File: config.mk
export PLATFORM = asap7
export DESIGN_NAME = opendap_swd_host_serial
export DESIGN_NICKNAME = d
export VERILOG_FILES = /design/src/rtl/opendap_swd_host_serial_pkg.sv /design/src/rtl/opendap_swd_host_clkgen.sv /design/src/rtl/opendap_swd_host_serial.sv
export SDC_FILE = /design/constraint.sdc
export NUM_CORES = 1
export LEC_CHECK = 0
export ABC_AREA = 1
export BUFFER_PORTS_ARGS = -buffer_cell BUFx4_ASAP7_75t_R
export CORE_UTILIZATION = 45
export CORNER = WC
export CTS_BUF_LIST = BUFx8_ASAP7_75t_R
export CTS_CLUSTER_DIAMETER = 30
export DETAILED_ROUTE_END_ITERATION = 12
export GPL_TIMING_DRIVEN = 0
export SLEW_MARGIN = 20
export SYNTH_ARGS = -nofsm -noshare
export SYNTH_HDL_FRONTEND = slang
export SYNTH_HIERARCHICAL = 1
export SYNTH_MINIMUM_KEEP_SIZE = 0
export SYNTH_SLANG_ARGS = --single-unit
export TNS_END_PERCENT = 50
File: constraint.sdc
# times in ps, capacitances in fF
create_clock -name clk -period 865 [get_ports clk]
set_input_delay 86.5 -clock clk [delete_from_list [all_inputs] [get_ports clk]]
set_output_delay 86.5 -clock clk [all_outputs]
set_load 5 [all_outputs]
File: src/rtl/opendap_swd_host_serial_pkg.sv
// Shared definitions for the SWD host serialiser: ACK codes, command opcodes,
// phase lengths, FSM states and the request-header builder.
package opendap_swd_host_serial_pkg;

    localparam logic [2:0] ACK_OK    = 3'b001;
    localparam logic [2:0] ACK_WAIT  = 3'b010;
    localparam logic [2:0] ACK_FAULT = 3'b100;

    typedef enum logic [1:0] {
        OP_XFER       = 2'd0,
        OP_LINE_RESET = 2'd1,
        OP_TARGETSEL  = 2'd2,
        OP_NOP        = 2'd3
    } swd_op_e;

    localparam logic [5:0] HEADER_LEN   = 6'd8;
    localparam logic [5:0] ACK_LEN      = 6'd3;
    localparam logic [5:0] DATA_LEN     = 6'd33;
    localparam logic [5:0] TSEL_GAP_LEN = 6'd5;
    localparam logic [5:0] LRESET_ONES  = 6'd50;
    localparam logic [5:0] LRESET_ZEROS = 6'd2;
    localparam logic [5:0] LRESET_LEN   = LRESET_ONES + LRESET_ZEROS;

    typedef enum logic [3:0] {
        S_IDLE,
        S_HEADER,
        S_TURN1,
        S_ACK,
        S_TSEL_GAP,
        S_RDATA,
        S_TURN2,
        S_WDATA,
        S_TAIL,
        S_LRESET
    } swd_state_e;

    // Header byte as sent LSB first: start, APnDP, RnW, A2, A3, parity, stop, park.
    function automatic logic [7:0] swd_header(input logic ap_ndp, input logic r_nw,
                                              input logic [1:0] addr);
        return {1'b1, 1'b0, ap_ndp ^ r_nw ^ addr[0] ^ addr[1], addr[1], addr[0],
                r_nw, ap_ndp, 1'b1};
    endfunction

endpackage

File: src/rtl/opendap_swd_host_clkgen.sv
// SWCLK divider: toggles swclk every CLK_DIV clk cycles while enabled and
// flags the clk cycle on which each rising or falling edge is produced.
module opendap_swd_host_clkgen #(
    parameter int CLK_DIV = 2
) (
    input  logic clk,
    input  logic rst,
    input  logic en,
    output logic swclk,
    output logic rise,
    output logic fall
);

    localparam int CW = (CLK_DIV > 1) ? $clog2(CLK_DIV) : 1;

    logic [CW-1:0] cnt;
    logic          wrap;

    assign wrap = (cnt == CW'(CLK_DIV - 1));
    assign rise = en && wrap && !swclk;
    assign fall = en && wrap && swclk;

    // Disabling parks the clock low with the divider cleared, so the first
    // half-period after enable is always a full low phase.
    always_ff @(posedge clk) begin
        if (rst || !en) begin
            cnt   <= '0;
            swclk <= 1'b0;
        end else if (wrap) begin
            cnt   <= '0;
            swclk <= ~swclk;
        end else begin
            cnt <= cnt + CW'(1);
        end
    end

endmodule

File: src/rtl/opendap_swd_host_serial.sv
// SWD host serialiser: turns parallel commands into SWD line traffic and
// returns one response per command. Optional WAIT auto-retry is built when
// OPENDAP_SWD_HOST_AUTO_RETRY_EN is defined.
module opendap_swd_host_serial
    import opendap_swd_host_serial_pkg::*;
#(
    parameter int CLK_DIV     = 2,
    parameter int IDLE_CYCLES = 2,
    parameter int MAX_RETRY   = 8
) (
    input  logic        clk,
    input  logic        rst,
    output logic        swclk,
    output logic        swdo,
    output logic        swdo_en,
    input  logic        swdi,
    input  logic        cmd_valid,
    output logic        cmd_ready,
    input  logic [1:0]  cmd_op,
    input  logic        cmd_ap_ndp,
    input  logic        cmd_r_nw,
    input  logic [1:0]  cmd_addr,
    input  logic [31:0] cmd_wdata,
    output logic        rsp_valid,
    output logic [2:0]  rsp_ack,
    output logic [31:0] rsp_rdata,
    output logic        rsp_parity_err,
    output logic        busy
);

    localparam logic [5:0] TAIL_LEN = 6'(IDLE_CYCLES);

    if (CLK_DIV < 1 || IDLE_CYCLES < 0 || IDLE_CYCLES > 63 || MAX_RETRY < 0) begin : g_param_check
        $error("opendap_swd_host_serial: parameter out of range");
    end

    swd_state_e  state_q, state_d, enter_st;
    swd_op_e     op_q, op_d;
    logic        enter;
    logic [5:0]  cnt_q, cnt_d;
    logic [32:0] sh_q, sh_d;
    logic [32:0] rsh_q, rsh_d;
    logic [7:0]  hdr_q, hdr_d;
    logic [31:0] wdata_q, wdata_d;
    logic        rnw_q, rnw_d;
    logic [2:0]  ack_q, ack_d;
    logic        swdo_d, swdo_en_d;
    logic        rsp_valid_d, rsp_perr_d;
    logic [2:0]  rsp_ack_d;
    logic [31:0] rsp_rdata_d;
    logic        rd_ok;
    logic        rise, fall;

`ifdef OPENDAP_SWD_HOST_AUTO_RETRY_EN
    localparam int RW = (MAX_RETRY > 0) ? $clog2(MAX_RETRY + 1) : 1;
    logic [RW-1:0] retry_q, retry_d;
`endif

    opendap_swd_host_clkgen #(.CLK_DIV(CLK_DIV)) u_clkgen (
        .clk  (clk),
        .rst  (rst),
        .en   (state_q != S_IDLE),
        .swclk(swclk),
        .rise (rise),
        .fall (fall)
    );

    assign cmd_ready = (state_q == S_IDLE);
    assign busy      = (state_q != S_IDLE);
    assign rd_ok     = (op_q == OP_XFER) && rnw_q && (ack_q == ACK_OK);

    always_comb begin
        state_d     = state_q;
        op_d        = op_q;
        cnt_d       = cnt_q;
        sh_d        = sh_q;
        rsh_d       = rsh_q;
        hdr_d       = hdr_q;
        wdata_d     = wdata_q;
        rnw_d       = rnw_q;
        ack_d       = ack_q;
        swdo_d      = swdo;
        swdo_en_d   = swdo_en;
        rsp_valid_d = 1'b0;
        rsp_ack_d   = rsp_ack;
        rsp_rdata_d = rsp_rdata;
        rsp_perr_d  = rsp_parity_err;
        enter       = 1'b0;
        enter_st    = S_IDLE;
`ifdef OPENDAP_SWD_HOST_AUTO_RETRY_EN
        retry_d     = retry_q;
`endif

        if (rise) begin
            if (state_q == S_ACK)   ack_d = {swdi, ack_q[2:1]};
            if (state_q == S_RDATA) rsh_d = {swdi, rsh_q[32:1]};
        end

        case (state_q)
            S_IDLE: begin
                if (cmd_valid) begin
                    op_d    = swd_op_e'(cmd_op);
                    wdata_d = cmd_wdata;
                    rnw_d   = cmd_r_nw;
`ifdef OPENDAP_SWD_HOST_AUTO_RETRY_EN
                    retry_d = '0;
`endif
                    case (op_d)
                        OP_XFER: begin
                            hdr_d    = swd_header(cmd_ap_ndp, cmd_r_nw, cmd_addr);
                            enter    = 1'b1;
                            enter_st = S_HEADER;
                        end
                        OP_TARGETSEL: begin
                            rnw_d    = 1'b0;
                            hdr_d    = swd_header(cmd_ap_ndp, 1'b0, 2'b11);
                            enter    = 1'b1;
                            enter_st = S_HEADER;
                        end
                        OP_LINE_RESET: begin
                            enter    = 1'b1;
                            enter_st = S_LRESET;
                        end
                        default: begin
                            rsp_valid_d = 1'b1;
                            rsp_ack_d   = 3'b000;
                            rsp_perr_d  = 1'b0;
                        end
                    endcase
                end
            end
            default: begin
                if (fall) begin
                    if (cnt_q != 6'd1) begin
                        cnt_d = cnt_q - 6'd1;
                        sh_d  = sh_q >> 1;
                        if (state_q == S_HEADER || state_q == S_WDATA) swdo_d = sh_q[1];
                        else if (state_q == S_LRESET) swdo_d = (cnt_q - 6'd1) > LRESET_ZEROS;
                    end else begin
                        enter = 1'b1;
                        case (state_q)
                            S_HEADER:   enter_st = (op_q == OP_TARGETSEL) ? S_TSEL_GAP : S_TURN1;
                            S_TURN1:    enter_st = S_ACK;
                            S_ACK:      enter_st = (ack_q == ACK_OK && rnw_q) ? S_RDATA : S_TURN2;
                            S_TSEL_GAP: enter_st = S_WDATA;
                            S_RDATA:    enter_st = S_TURN2;
                            S_TURN2:    enter_st = (ack_q == ACK_OK && !rnw_q) ? S_WDATA : S_TAIL;
                            S_WDATA:    enter_st = S_TAIL;
                            default:    enter_st = S_IDLE;
                        endcase
                    end
                end
            end
        endcase

        if (enter && enter_st == S_TAIL && TAIL_LEN == 6'd0) enter_st = S_IDLE;

`ifdef OPENDAP_SWD_HOST_AUTO_RETRY_EN
        // A WAIT reissues the stored header instead of completing the command.
        if (enter && enter_st == S_IDLE && op_q == OP_XFER && ack_q == ACK_WAIT
            && retry_q < RW'(MAX_RETRY)) begin
            retry_d  = retry_q + RW'(1);
            enter_st = S_HEADER;
        end
`endif

        if (enter) begin
            state_d = enter_st;
            case (enter_st)
                S_HEADER: begin
                    cnt_d     = HEADER_LEN;
                    sh_d      = {25'd0, hdr_d};
                    swdo_d    = hdr_d[0];
                    swdo_en_d = 1'b1;
                end
                S_TURN1, S_TURN2: begin
                    cnt_d     = 6'd1;
                    swdo_d    = 1'b0;
                    swdo_en_d = 1'b0;
                end
                S_ACK: begin
                    cnt_d     = ACK_LEN;
                    swdo_en_d = 1'b0;
                end
                S_TSEL_GAP: begin
                    cnt_d     = TSEL_GAP_LEN;
                    swdo_d    = 1'b0;
                    swdo_en_d = 1'b0;
                end
                S_RDATA: begin
                    cnt_d     = DATA_LEN;
                    swdo_en_d = 1'b0;
                end
                S_WDATA: begin
                    cnt_d     = DATA_LEN;
                    sh_d      = {^wdata_q, wdata_q};
                    swdo_d    = wdata_q[0];
                    swdo_en_d = 1'b1;
                end
                S_TAIL: begin
                    cnt_d     = TAIL_LEN;
                    swdo_d    = 1'b0;
                    swdo_en_d = 1'b1;
                end
                S_LRESET: begin
                    cnt_d     = LRESET_LEN;
                    swdo_d    = 1'b1;
                    swdo_en_d = 1'b1;
                end
                default: begin
                    swdo_d      = 1'b0;
                    swdo_en_d   = 1'b1;
                    rsp_valid_d = 1'b1;
                    rsp_ack_d   = (op_q == OP_XFER) ? ack_q : 3'b000;
                    rsp_perr_d  = rd_ok && ((^rsh_q[31:0]) != rsh_q[32]);
                    if (rd_ok) rsp_rdata_d = rsh_q[31:0];
                end
            endcase
        end
    end

    always_ff @(posedge clk) begin
        if (rst) begin
            state_q        <= S_IDLE;
            op_q           <= OP_XFER;
            cnt_q          <= '0;
            sh_q           <= '0;
            rsh_q          <= '0;
            hdr_q          <= '0;
            wdata_q        <= '0;
            rnw_q          <= 1'b0;
            ack_q          <= '0;
            swdo           <= 1'b0;
            swdo_en        <= 1'b0;
            rsp_valid      <= 1'b0;
            rsp_ack        <= '0;
            rsp_rdata      <= '0;
            rsp_parity_err <= 1'b0;
`ifdef OPENDAP_SWD_HOST_AUTO_RETRY_EN
            retry_q        <= '0;
`endif
        end else begin
            state_q        <= state_d;
            op_q           <= op_d;
            cnt_q          <= cnt_d;
            sh_q           <= sh_d;
            rsh_q          <= rsh_d;
            hdr_q          <= hdr_d;
            wdata_q        <= wdata_d;
            rnw_q          <= rnw_d;
            ack_q          <= ack_d;
            swdo           <= swdo_d;
            swdo_en        <= swdo_en_d;
            rsp_valid      <= rsp_valid_d;
            rsp_ack        <= rsp_ack_d;
            rsp_rdata      <= rsp_rdata_d;
            rsp_parity_err <= rsp_perr_d;
`ifdef OPENDAP_SWD_HOST_AUTO_RETRY_EN
            retry_q        <= retry_d;
`endif
        end
    end

endmodule

==> reports/metrics.yaml, run 1 <==
clkPwrFrac_pct: 33.2
startpoint_type: "register"
clk_path_buf_depth: 2
path_clk_slew_ps: 26
final_cell_area_um2: 142
layout.nets: 1172
cp_cell_sequence: "NAND2x2 > INVx3 > AND2x4 > INVx1 > AND3x2 > INVx1 > AOI21x1 > NAND2x2 > NOR2x2 > AOI21x1 > NOR2x2 > NOR2x2 > NOR2x2 > NAND2x2 > INVx4 > BUFx6f > NAND2x1 > AOI21x1"
grt_first_pass_wirelength_um: 3760
fp.dieW_um: 18.7
ctsHoldBuffers: 0
gp_congestion: 0.556
worst_pin_slew_ps: 119
grtUsageTotal_pct: 8.54
power.density_nw_per_um2: 2600
drive_gt1_share_pct: 39.7
dieArea_um2: 351
crit_top_cell: "NOR2x2"
cts_tree: "done"
syn_to_final_growth_pct: 12.8
min_path_cells: 4
min-delay-start: "rst"
max_stage_delay_ps: 119
slowest_stage: "DFFHQNx1"
cts_buffers: 17
dr.first_iter.drc_count: 167
syn_area_um2: 126
syn-num-nets: 1070
cts_num_sinks: 154
port_buffers: 83
finalHoldViolCount: 0
clock_skew_ps: 7.34
p_int_uw: 271
avgSynthCellArea_um2: 0.123
maxSlewHeadroom_pct: 62.7
via_count: 8229
die_y_um: 18.7
nFillCells: 1499
drtPass1Iterations: 4
fmax_mhz: 1280
worstReg2RegStart: "state_q[3]"
power.static_leakage_uw: 2.03
min_period_ps: 784
setup_viol: 0
root_buffer: "BUFx8"
sequentialPowerShare_pct: 48.4
post_cts_resize_count: 0
slew_violations: 0
worst_setup_path_end_kind: "register"
reg2reg_slack_ps: 81
grt_pass1_vias: 7594
fin_crit_sh_pct: 90.6
switching_share_pct: 26.0
rsz0062_at_grt: "no"
synth-seq-cells: 154
status: "finished, final reports clean"
startpoint: "state_q[3]"
pin_count: 84
initial_core_util_pct: 45.9
synth_cell_types: 33
crit_type: "register to register"
cts_setup_buffers: 0
place_hpwl_um: 1830
core_area_um2: 275
hold_path.class: "input pin to register"
synth.yosys.seq_area_share_pct: 35.6
arrival_ps: 852
p_sw_uw: 95.9
overflow: 0
grt_max_degree: 17
drtAntennaViolNets: 0
synthCells: 1028
setup_tns_ps: 0
worstPathMaxFanout: 10
layoutNonFillerInstCount: 1262
required_ps: 933
drv_cap: 0
via_per_inst: 6.52
route.detailed.drc: 0
wl_um: 2390
ir_worst_vdd_mv: 1.15
reg2reg_depth: 18
p_total_uw: 369
placed_area_um2: 138
min_to: "u_clkgen/swclk"
placedCellCount: 1233
rows: 61
clk_latency_ps: 93
htreeDepth: 4
comb_power_share_pct: 18.4
diodes: 0
r2r_end: "rsp_rdata[8]"
routedWlPerCell_um: 1.89
yosys_warnings: 33
==> routing by layer <==
metal / global-route usage (%) / share of wire [%] / routed length (um)
M7: 0 / 0 / 0
M6: 0 / 0 / 0
M5: 1.96 / 2.3 / 54
M4: 2.38 / 6.7 / 160
M3: 15.9 / 46 / 1090
M2: 21.6 / 45 / 1080
==> flip-flops by register name (all words and copies together) (netlist names) <==
signal          count
ack_q               3
cnt_q               6
wdata_q            32
op_q                2
u_clkgen/cnt        1
u_clkgen/swclk      1
rsp_ack             3
sh_q               32
rsp_parity_err      1
rsh_q              33
swdo                1
state_q             4
rnw_q               1
rsp_rdata          32
rsp_valid           1
swdo_en             1
==> through the flow <==
step / setup WS, ps / utilization, % / hold WS [ps]
finish: 80.9 / 51.7 / 44.2
global route: 42.6 / 51.7 / 40.4
CTS: 79.0 / 51.7 / 40.8
detailed placement: 82.8 / 50.3 / 103
global placement: 81.4 / 50.3 / 102
floorplan: 123 / - / 94.9
==> cells in the mapped netlist <==
master	instances	share of area, %
NAND2x1	151	10
OR4x1	1	0.081
OAI21x1	10	0.92
AOI21x1	58	5.4
BUFx4f	1	0.092
AND3x1	18	1.2
XNOR2x2	8	1.0
AOI22x1	2	0.23
AND4x1	1	0.081
BUFx3	4	0.28
OR3x1	9	0.62
NOR2x2	4	0.46
NAND3x1	6	0.76
INVx2	4	0.18
BUFx2	110	6.4
DFFHQNx1	154	36
BUFx12f	1	0.21
INVx4	3	0.21
AO22x1	1	0.10
OA21x2	30	2.4
INVx1	125	4.3
AOI211x1	2	0.28
XOR2x2	58	7.4
NOR3x1	4	0.51
INVx3	1	0.058
AND2x2	27	1.9
OA211x2	69	6.4
AND2x4	2	0.23
AND3x2	1	0.081
NAND2x2	15	1.7
AO21x1	61	4.2
NOR2x1	84	5.8
BUFx6f	3	0.35
==> critical path, delay by kind of cell (launching register included) <==
family	cells	cell delay, ps
AOI/OAI and AO/OA	3	116
buffers and inverters	5	150
DFF	1	119
and+or+nand+nor	10	366
==> layout by cell type (no fill, tap or decap), drive strengths merged <==
master  netlist  routed
OR3           9       9
AO22          1       1
NAND3         6       6
NOR2         88      88
XOR2         58      58
XNOR2         8       8
AO21         61      61
DFFHQN      154     154
OA21         30      30
OR4           1       1
NOR3          4       4
AOI211        2       2
OA211        69      69
AOI21        58      58
AND2         29      29
NAND2       166     166
BUF         119     220
AOI22         2       2
OAI21        10      10
AND3         19      19
AND4          1       1
INV         133     144
==> layout make-up <==
cell class                 count  area [um2]  area share [%]
multi-input combinational    622        66.0            46.4
sequential                   154        44.9            31.6
buffer                       119        9.19            6.46
timing repair buffer          83        8.47            5.96
inverter                     133        6.04            4.24
tap                          122        3.56            2.50
clock buffer                  18        3.15            2.21
clock inverter                11       0.919           0.646
==> cells by family after synthesis <==
family,after synthesis,share of synthesized area [%]
buf+inv,252,12.1
flops,154,35.6
simple gates,323,24.0
xor+xnor,66,8.39
compound gates,233,19.9
==> how the worst max path moves through the flow <==
stage	end	slack [ps]	cells past startpoint
3_5_place_dp	rsp_rdata[8]	83	18
5_1_grt	rsp_rdata[8]	43	18
4_1_cts	rsp_rdata[8]	79	18
2_1_floorplan	rsp_rdata[10]	123	18
3_3_place_gp	rsp_rdata[8]	81	18
6_report	rsp_rdata[8]	81	18
==> power groups by stage <==
stage / combinational (uW) / clock, uW / sequential, uW
floorplan: 56.4 / 0 / 184
global placement: 67.9 / 0 / 184
detailed placement: 68.0 / 0 / 184
CTS: 68.2 / 125 / 179
global route: 70.8 / 130 / 179
finish: 67.8 / 123 / 179
No activity file was read; power rests on OpenSTA's default activity.
==> inputs of run 2 (changes only) <==
--- a/config.mk
+++ b/config.mk
@@ -7,12 +7,15 @@
 export LEC_CHECK = 0
 export ABC_AREA = 1
 export BUFFER_PORTS_ARGS = -buffer_cell BUFx4_ASAP7_75t_R
+export CELL_PAD_IN_SITES_DETAIL_PLACEMENT = 1
+export CELL_PAD_IN_SITES_GLOBAL_PLACEMENT = 1
 export CORE_UTILIZATION = 45
 export CORNER = WC
 export CTS_BUF_LIST = BUFx8_ASAP7_75t_R
 export CTS_CLUSTER_DIAMETER = 30
 export DETAILED_ROUTE_END_ITERATION = 12
 export GPL_TIMING_DRIVEN = 0
+export PLACE_DENSITY_LB_ADDON = 0.1
 export SLEW_MARGIN = 20
 export SYNTH_ARGS = -nofsm -noshare
 export SYNTH_HDL_FRONTEND = slang
==> reports/metrics.yaml, run 2 (same netlist as run 1, synthesis figures left out) <==
placedCellCount: 1233  # unchanged
via_per_inst: 6.47  # -0.79%
crit_type: "register to register"
clk_path_buf_depth: 2  # unchanged
clkPwrFrac_pct: 35.1  # +1.9 points
ir_worst_vdd_mv: 1.11  # -3.5%
final_common_cell: "DFFHQNx1"
cts_num_sinks: 154  # unchanged
gp_congestion: 0.547  # -1.7%
route.layer.m2.wl_um: 1160  # +7.1%
dr.first_iter.drc_count: 136  # -19%
drv_cap: 0  # unchanged
worst_pin_slew_ps: 117  # -2.70 ps
cts_buffers: 17  # unchanged
min_path_cells: 3  # -1
layout_common_cells: "DFFHQNx1, NAND2x1, INVx1"
hold_path.class: "input pin to register"
layoutNonFillerInstCount: 1265  # +0.24%
max_stage_delay_ps: 120  # about the same
port_buffers: 83  # unchanged
critPathBufInv: 5  # unchanged
wl_um: 2440  # +1.8%
fp.dieW_um: 18.7  # unchanged
p_int_uw: 274  # +1.1%
rows: 61  # unchanged
layout.nets: 1172  # unchanged
cts_setup_buffers: 0  # unchanged
diodes: 0  # unchanged
dieArea_um2: 351  # unchanged
fmax_mhz: 1280  # +0.19%
status: "finished, final reports clean"
drtAntennaViolNets: 0  # unchanged
reg2reg_depth: 18  # unchanged
multiInputGateArea_um2: 66.0  # unchanged
r2r_end: "rsp_rdata[24]"
seq_area_um2: 44.9  # unchanged
power.static_leakage_uw: 2.03  # +0.44%
worstPathMaxFanout: 10  # unchanged
worst_setup_path_end_kind: "register"
rsz0062_at_grt: "no"
required_ps: 932  # about the same
cts_tree: "done"
cp_cell_sequence: "NAND2x2 > INVx3 > AND2x4 > INVx1 > AND3x2 > INVx1 > AOI21x1 > NAND2x2 > NOR2x2 > AOI21x1 > NOR2x2 > NOR2x2 > NOR2x2 > NAND2x2 > INVx4 > BUFx12f > NAND2x2 > AOI21x1"
clk_latency_ps: 93  # about the same
path_clk_slew_ps: 27  # about the same
setup_tns_ps: 0  # unchanged
startpoint_type: "register"
clock_skew_ps: 7.96  # +0.619 ps
arrival_ps: 850  # -2 ps
die_y_um: 18.7  # unchanged
drive_gt1_share_pct: 39.8  # +0.071 points
min_to: "sh_q[1]"
routedWlPerCell_um: 1.92  # +1.6%
finalCoreUtilization_pct: 52.2  # +0.40 points
grtUsageTotal_pct: 8.69  # +0.15 points
route.detailed.drc: 0  # unchanged
slew_violations: 0  # unchanged
maxSlewHeadroom_pct: 63.5  # +0.84 points
root_buffer: "BUFx8"
nFillCells: 1978  # +32%
post_cts_resize_count: 0  # unchanged
regMostFlops: "rsh_q"
switching_share_pct: 27.2  # +1.2 points
overflow: 0  # unchanged
min_period_ps: 783  # -1.52 ps
grt_max_degree: 17  # unchanged
p_sw_uw: 103  # +7.5%
core_area_um2: 275  # unchanged
syn_to_final_growth_pct: 13.6
top_layer_used: "M5"
grt_pass1_vias: 7863  # +3.5%
comb_power_share_pct: 17.8  # -0.6 points
final_cell_area_um2: 143  # +0.78%
placed_area_um2: 138  # unchanged
fin_crit_sh_pct: 90.5  # -0.18 points
ctsHoldBuffers: 0  # unchanged
route.m3.wl_um: 1100  # +0.64%
pin_count: 84  # unchanged
wl_m4_um: 131  # -18%
min-delay-start: "cmd_ap_ndp"
grt_first_pass_wirelength_um: 3870  # +2.8%
slowest_stage: "DFFHQNx1"
reg2reg_slack_ps: 82  # +2 ps
power.density_nw_per_um2: 2650  # +2.0%
crit_family: "simple AND/OR/NAND/NOR gates"
place_hpwl_um: 1880  # +3.1%
initial_core_util_pct: 45.9  # unchanged
sequentialPowerShare_pct: 47.1  # -1.3 points
drtPass1Iterations: 4  # unchanged
htreeDepth: 4  # unchanged
setup_viol: 0  # unchanged
largest_reg_flops: 33  # unchanged
worstReg2RegStart: "state_q[3]"
via_count: 8183  # -0.56%
finalHoldViolCount: 0  # unchanged
## run 2: final cells by class
class / count / share of cell area [%]
multi-input cells: 622 / 46.0
flip-flops and latches: 154 / 31.3
plain buffers: 119 / 6.41
repair buffers: 83 / 5.91
inverters: 133 / 4.21
well taps: 122 / 2.48
clock buffers: 18 / 2.20
clock inverters: 14 / 1.41
## run 2: worst reg2reg max path, delay by kind of cell, from the launching register on
| kind | cells | stage delay, ps |
|---|---|---|
| flops | 1 | 120 |
| simple gates | 10 | 373 |
| buf+inv | 5 | 152 |
| compound gates | 3 | 115 |
## run 2: routing by layer
metal / GRT usage (%) / vias up
M1: - / 3396
M5: 1.69 / 0
M7: 0 / -
M2: 22.4 / 4497
M3: 16.1 / 240
M4: 2.38 / 50
M6: 0 / 0
## run 2: worst max path at each step
| stage | start | to | slack [ps] | cells after the start |
|---|---|---|---|---|
| 2_1_floorplan | state_q[3] | rsp_rdata[10] | 123 | 18 |
| 3_3_place_gp | state_q[3] | rsp_rdata[19] | 83 | 18 |
| 3_5_place_dp | state_q[3] | rsp_rdata[17] | 86 | 18 |
| 4_1_cts | state_q[3] | rsp_rdata[24] | 78 | 18 |
| 5_1_grt | state_q[3] | rsp_rdata[24] | 43 | 18 |
| 6_report | state_q[3] | rsp_rdata[24] | 82 | 18 |
## run 2: metrics by stage
| step | power [uW] | hold slack, ps | worst slack [ps] |
|---|---|---|---|
| floorplan | 240 | 94.9 | 123 |
| global placement | 252 | 102 | 83.1 |
| detailed placement | 253 | 103 | 86.0 |
| CTS | 382 | 43.4 | 78.3 |
| global route | 390 | 42.9 | 42.8 |
| finish | 379 | 46.3 | 82.4 |
## run 2: power groups by stage
stage / Sequential, uW / Clock (uW) / Combinational (uW)
2_1_floorplan: 184 / 0 / 56.4
3_3_place_gp: 185 / 0 / 67.6
3_5_place_dp: 185 / 0 / 68.0
4_1_cts: 179 / 135 / 68.2
5_1_grt: 179 / 140 / 71.0
6_report: 179 / 133 / 67.6
==> inputs of run 3 (changes only) <==
--- a/config.mk
+++ b/config.mk
@@ -7,6 +7,7 @@
 export LEC_CHECK = 0
 export ABC_AREA = 1
 export BUFFER_PORTS_ARGS = -buffer_cell BUFx4_ASAP7_75t_R
+export CAP_MARGIN = 30
 export CELL_PAD_IN_SITES_DETAIL_PLACEMENT = 1
 export CELL_PAD_IN_SITES_GLOBAL_PLACEMENT = 1
 export CORE_UTILIZATION = 45
@@ -16,6 +17,7 @@
 export DETAILED_ROUTE_END_ITERATION = 12
 export GPL_TIMING_DRIVEN = 0
 export PLACE_DENSITY_LB_ADDON = 0.1
+export RECOVER_POWER = 25
 export SLEW_MARGIN = 20
 export SYNTH_ARGS = -nofsm -noshare
 export SYNTH_HDL_FRONTEND = slang
==> reports/metrics.yaml, run 3 (same netlist as run 1, synthesis figures left out) <==
status: "finished, final reports clean"
crit_type: "register to register"
rows: 61  # unchanged
comb_power_share_pct: 17.8  # about the same
via_per_inst: 6.48  # +0.17%
clk_latency_ps: 93  # about the same
place_hpwl_um: 1880  # unchanged
drtAntennaViolNets: 0  # unchanged
clkPwrFrac_pct: 35.1  # about the same
min-delay-start: "cmd_ap_ndp"
ctsHoldBuffers: 0  # unchanged
diodes: 0  # unchanged
largest_reg_flops: 33  # unchanged
worst_setup_path_end_kind: "register"
worstPathMaxFanout: 10  # unchanged
r2r_end: "rsp_rdata[24]"
switching_share_pct: 27.2  # about the same
die_y_um: 18.7  # unchanged
wl_um: 2440  # about the same
finalHoldViolCount: 0  # unchanged
p_total_uw: 379  # about the same
p_int_uw: 274  # about the same
slew_violations: 0  # unchanged
route.detailed.drc: 0  # unchanged
startpoint_type: "register"
min_period_ps: 798  # +15.2 ps
routedWlPerCell_um: 1.93  # about the same
cts_setup_buffers: 0  # unchanged
via_count: 8197  # +0.17%
finalCoreUtilization_pct: 52.1  # about the same
rsz0062_at_grt: "no"
overflow: 0  # unchanged
sequentialPowerShare_pct: 47.1  # about the same
port_buffers: 83  # unchanged
min_path_cells: 3  # unchanged
reg2reg_slack_ps: 67  # -15 ps
syn_to_final_growth_pct: 13.5  # about the same
maxSlewHeadroom_pct: 63.4  # -0.14 points
clk_path_buf_depth: 2  # unchanged
power.static_leakage_uw: 2.03  # -0.11%
cts_buffers: 17  # unchanged
cts_num_sinks: 154  # unchanged
reg2reg_depth: 18  # unchanged
grt_max_degree: 17  # unchanged
required_ps: 932  # about the same
fp.dieW_um: 18.7  # unchanged
setup_tns_ps: 0  # unchanged
arrival_ps: 865  # +15 ps
grtUsageTotal_pct: 8.69  # unchanged
core_area_um2: 275  # unchanged
worst_pin_slew_ps: 117  # +0.453 ps
final_common_cell: "DFFHQNx1"
cts_tree: "done"
pin_count: 84  # unchanged
dr.first_iter.drc_count: 130  # -4.4%
path_clk_slew_ps: 27  # about the same
gp_congestion: 0.547  # unchanged
worstReg2RegStart: "state_q[3]"
layout.nets: 1172  # unchanged
post_cts_resize_count: 0  # unchanged
clock_skew_ps: 7.96  # -0.000250 ps
htreeDepth: 4  # unchanged
setup_viol: 0  # unchanged
power.density_nw_per_um2: 2650  # about the same
fin_crit_sh_pct: 92.2  # +1.8 points
root_buffer: "BUFx8"
drive_gt1_share_pct: 39.6  # -0.17 points
drtPass1Iterations: 3  # -1
min_to: "sh_q[1]"
regMostFlops: "rsh_q"
fmax_mhz: 1250  # -1.9%
initial_core_util_pct: 45.9  # unchanged
hold_path.class: "input pin to register"
drv_cap: 0  # unchanged
dieArea_um2: 351  # unchanged
grt_pass1_vias: 7863  # unchanged
grt_first_pass_wirelength_um: 3870  # unchanged
ir_worst_vdd_mv: 1.11  # unchanged
startpoint: "state_q[3]"
p_sw_uw: 103  # about the same
layout_common_cells: "DFFHQNx1, NAND2x1, INVx1"
==> run 3: cell types whose count changed in the layout (fill, tap and decap cells not counted) <==
| cell | change |
|---|---|
| NAND2x1 | +2 |
| NAND2x2 | -2 |
==> run 3: layout make-up <==
cell class                 instances  area (um2)
clock buffer                      18        3.15
inverter                         133        6.04
buffer                           119        9.19
tap                              122        3.56
fill                            1979         132
clock inverter                    14        2.03
timing repair buffer              83        8.47
sequential                       154        44.9
multi-input combinational        622        65.9
==> run 3: worst max-delay path, stage by stage (launching register included) <==
cell,delay [ps]
DFFHQNx1,117
NAND2x1,63
INVx3,31
AND2x4,38
INVx1,32
AND3x2,54
INVx1,17
AOI21x1,56
NAND2x2,36
NOR2x2,29
AOI21x1,39
NOR2x2,41
NOR2x2,26
NOR2x2,33
NAND2x2,39
INVx4,31
BUFx12f,40
NAND2x2,17
AOI21x1,20
==> run 3: how the worst max path moves through the flow <==
stage | end | slack [ps] | depth (start not counted)
after floorplan | rsp_rdata[10] | 123 | 18
after global placement | rsp_rdata[19] | 83 | 18
after detailed placement | rsp_rdata[17] | 86 | 18
after CTS | rsp_rdata[24] | 78 | 18
after global routing | rsp_rdata[24] | 28 | 18
final | rsp_rdata[24] | 67 | 18
==> run 3: metal layers <==
layer	routed length (um)	GRT usage, %
M7	0	0
M6	0	0
M5	44	1.69
M4	131	2.38
M3	1100	16.1
M2	1160	22.4
==> run 3: metrics by stage <==
stage	cell area [um2]	setup slack [ps]	hold WS [ps]	cells
after floorplan	126	123	94.9	1028
after global placement	138	83.1	102	1233
after detailed placement	138	86.0	103	1233
after CTS	143	78.3	43.4	1265
after global routing	143	28.0	42.9	1265
final	143	67.2	46.6	1265
==> run 3: power by group through the flow <==
stage          clock network [uW]  logic [uW]  registers [uW]
2_1_floorplan                   0        56.4             184
3_3_place_gp                    0        67.6             185
3_5_place_dp                    0        68.0             185
4_1_cts                       135        68.2             179
5_1_grt                       140        70.9             179
6_report                      133        67.5             179
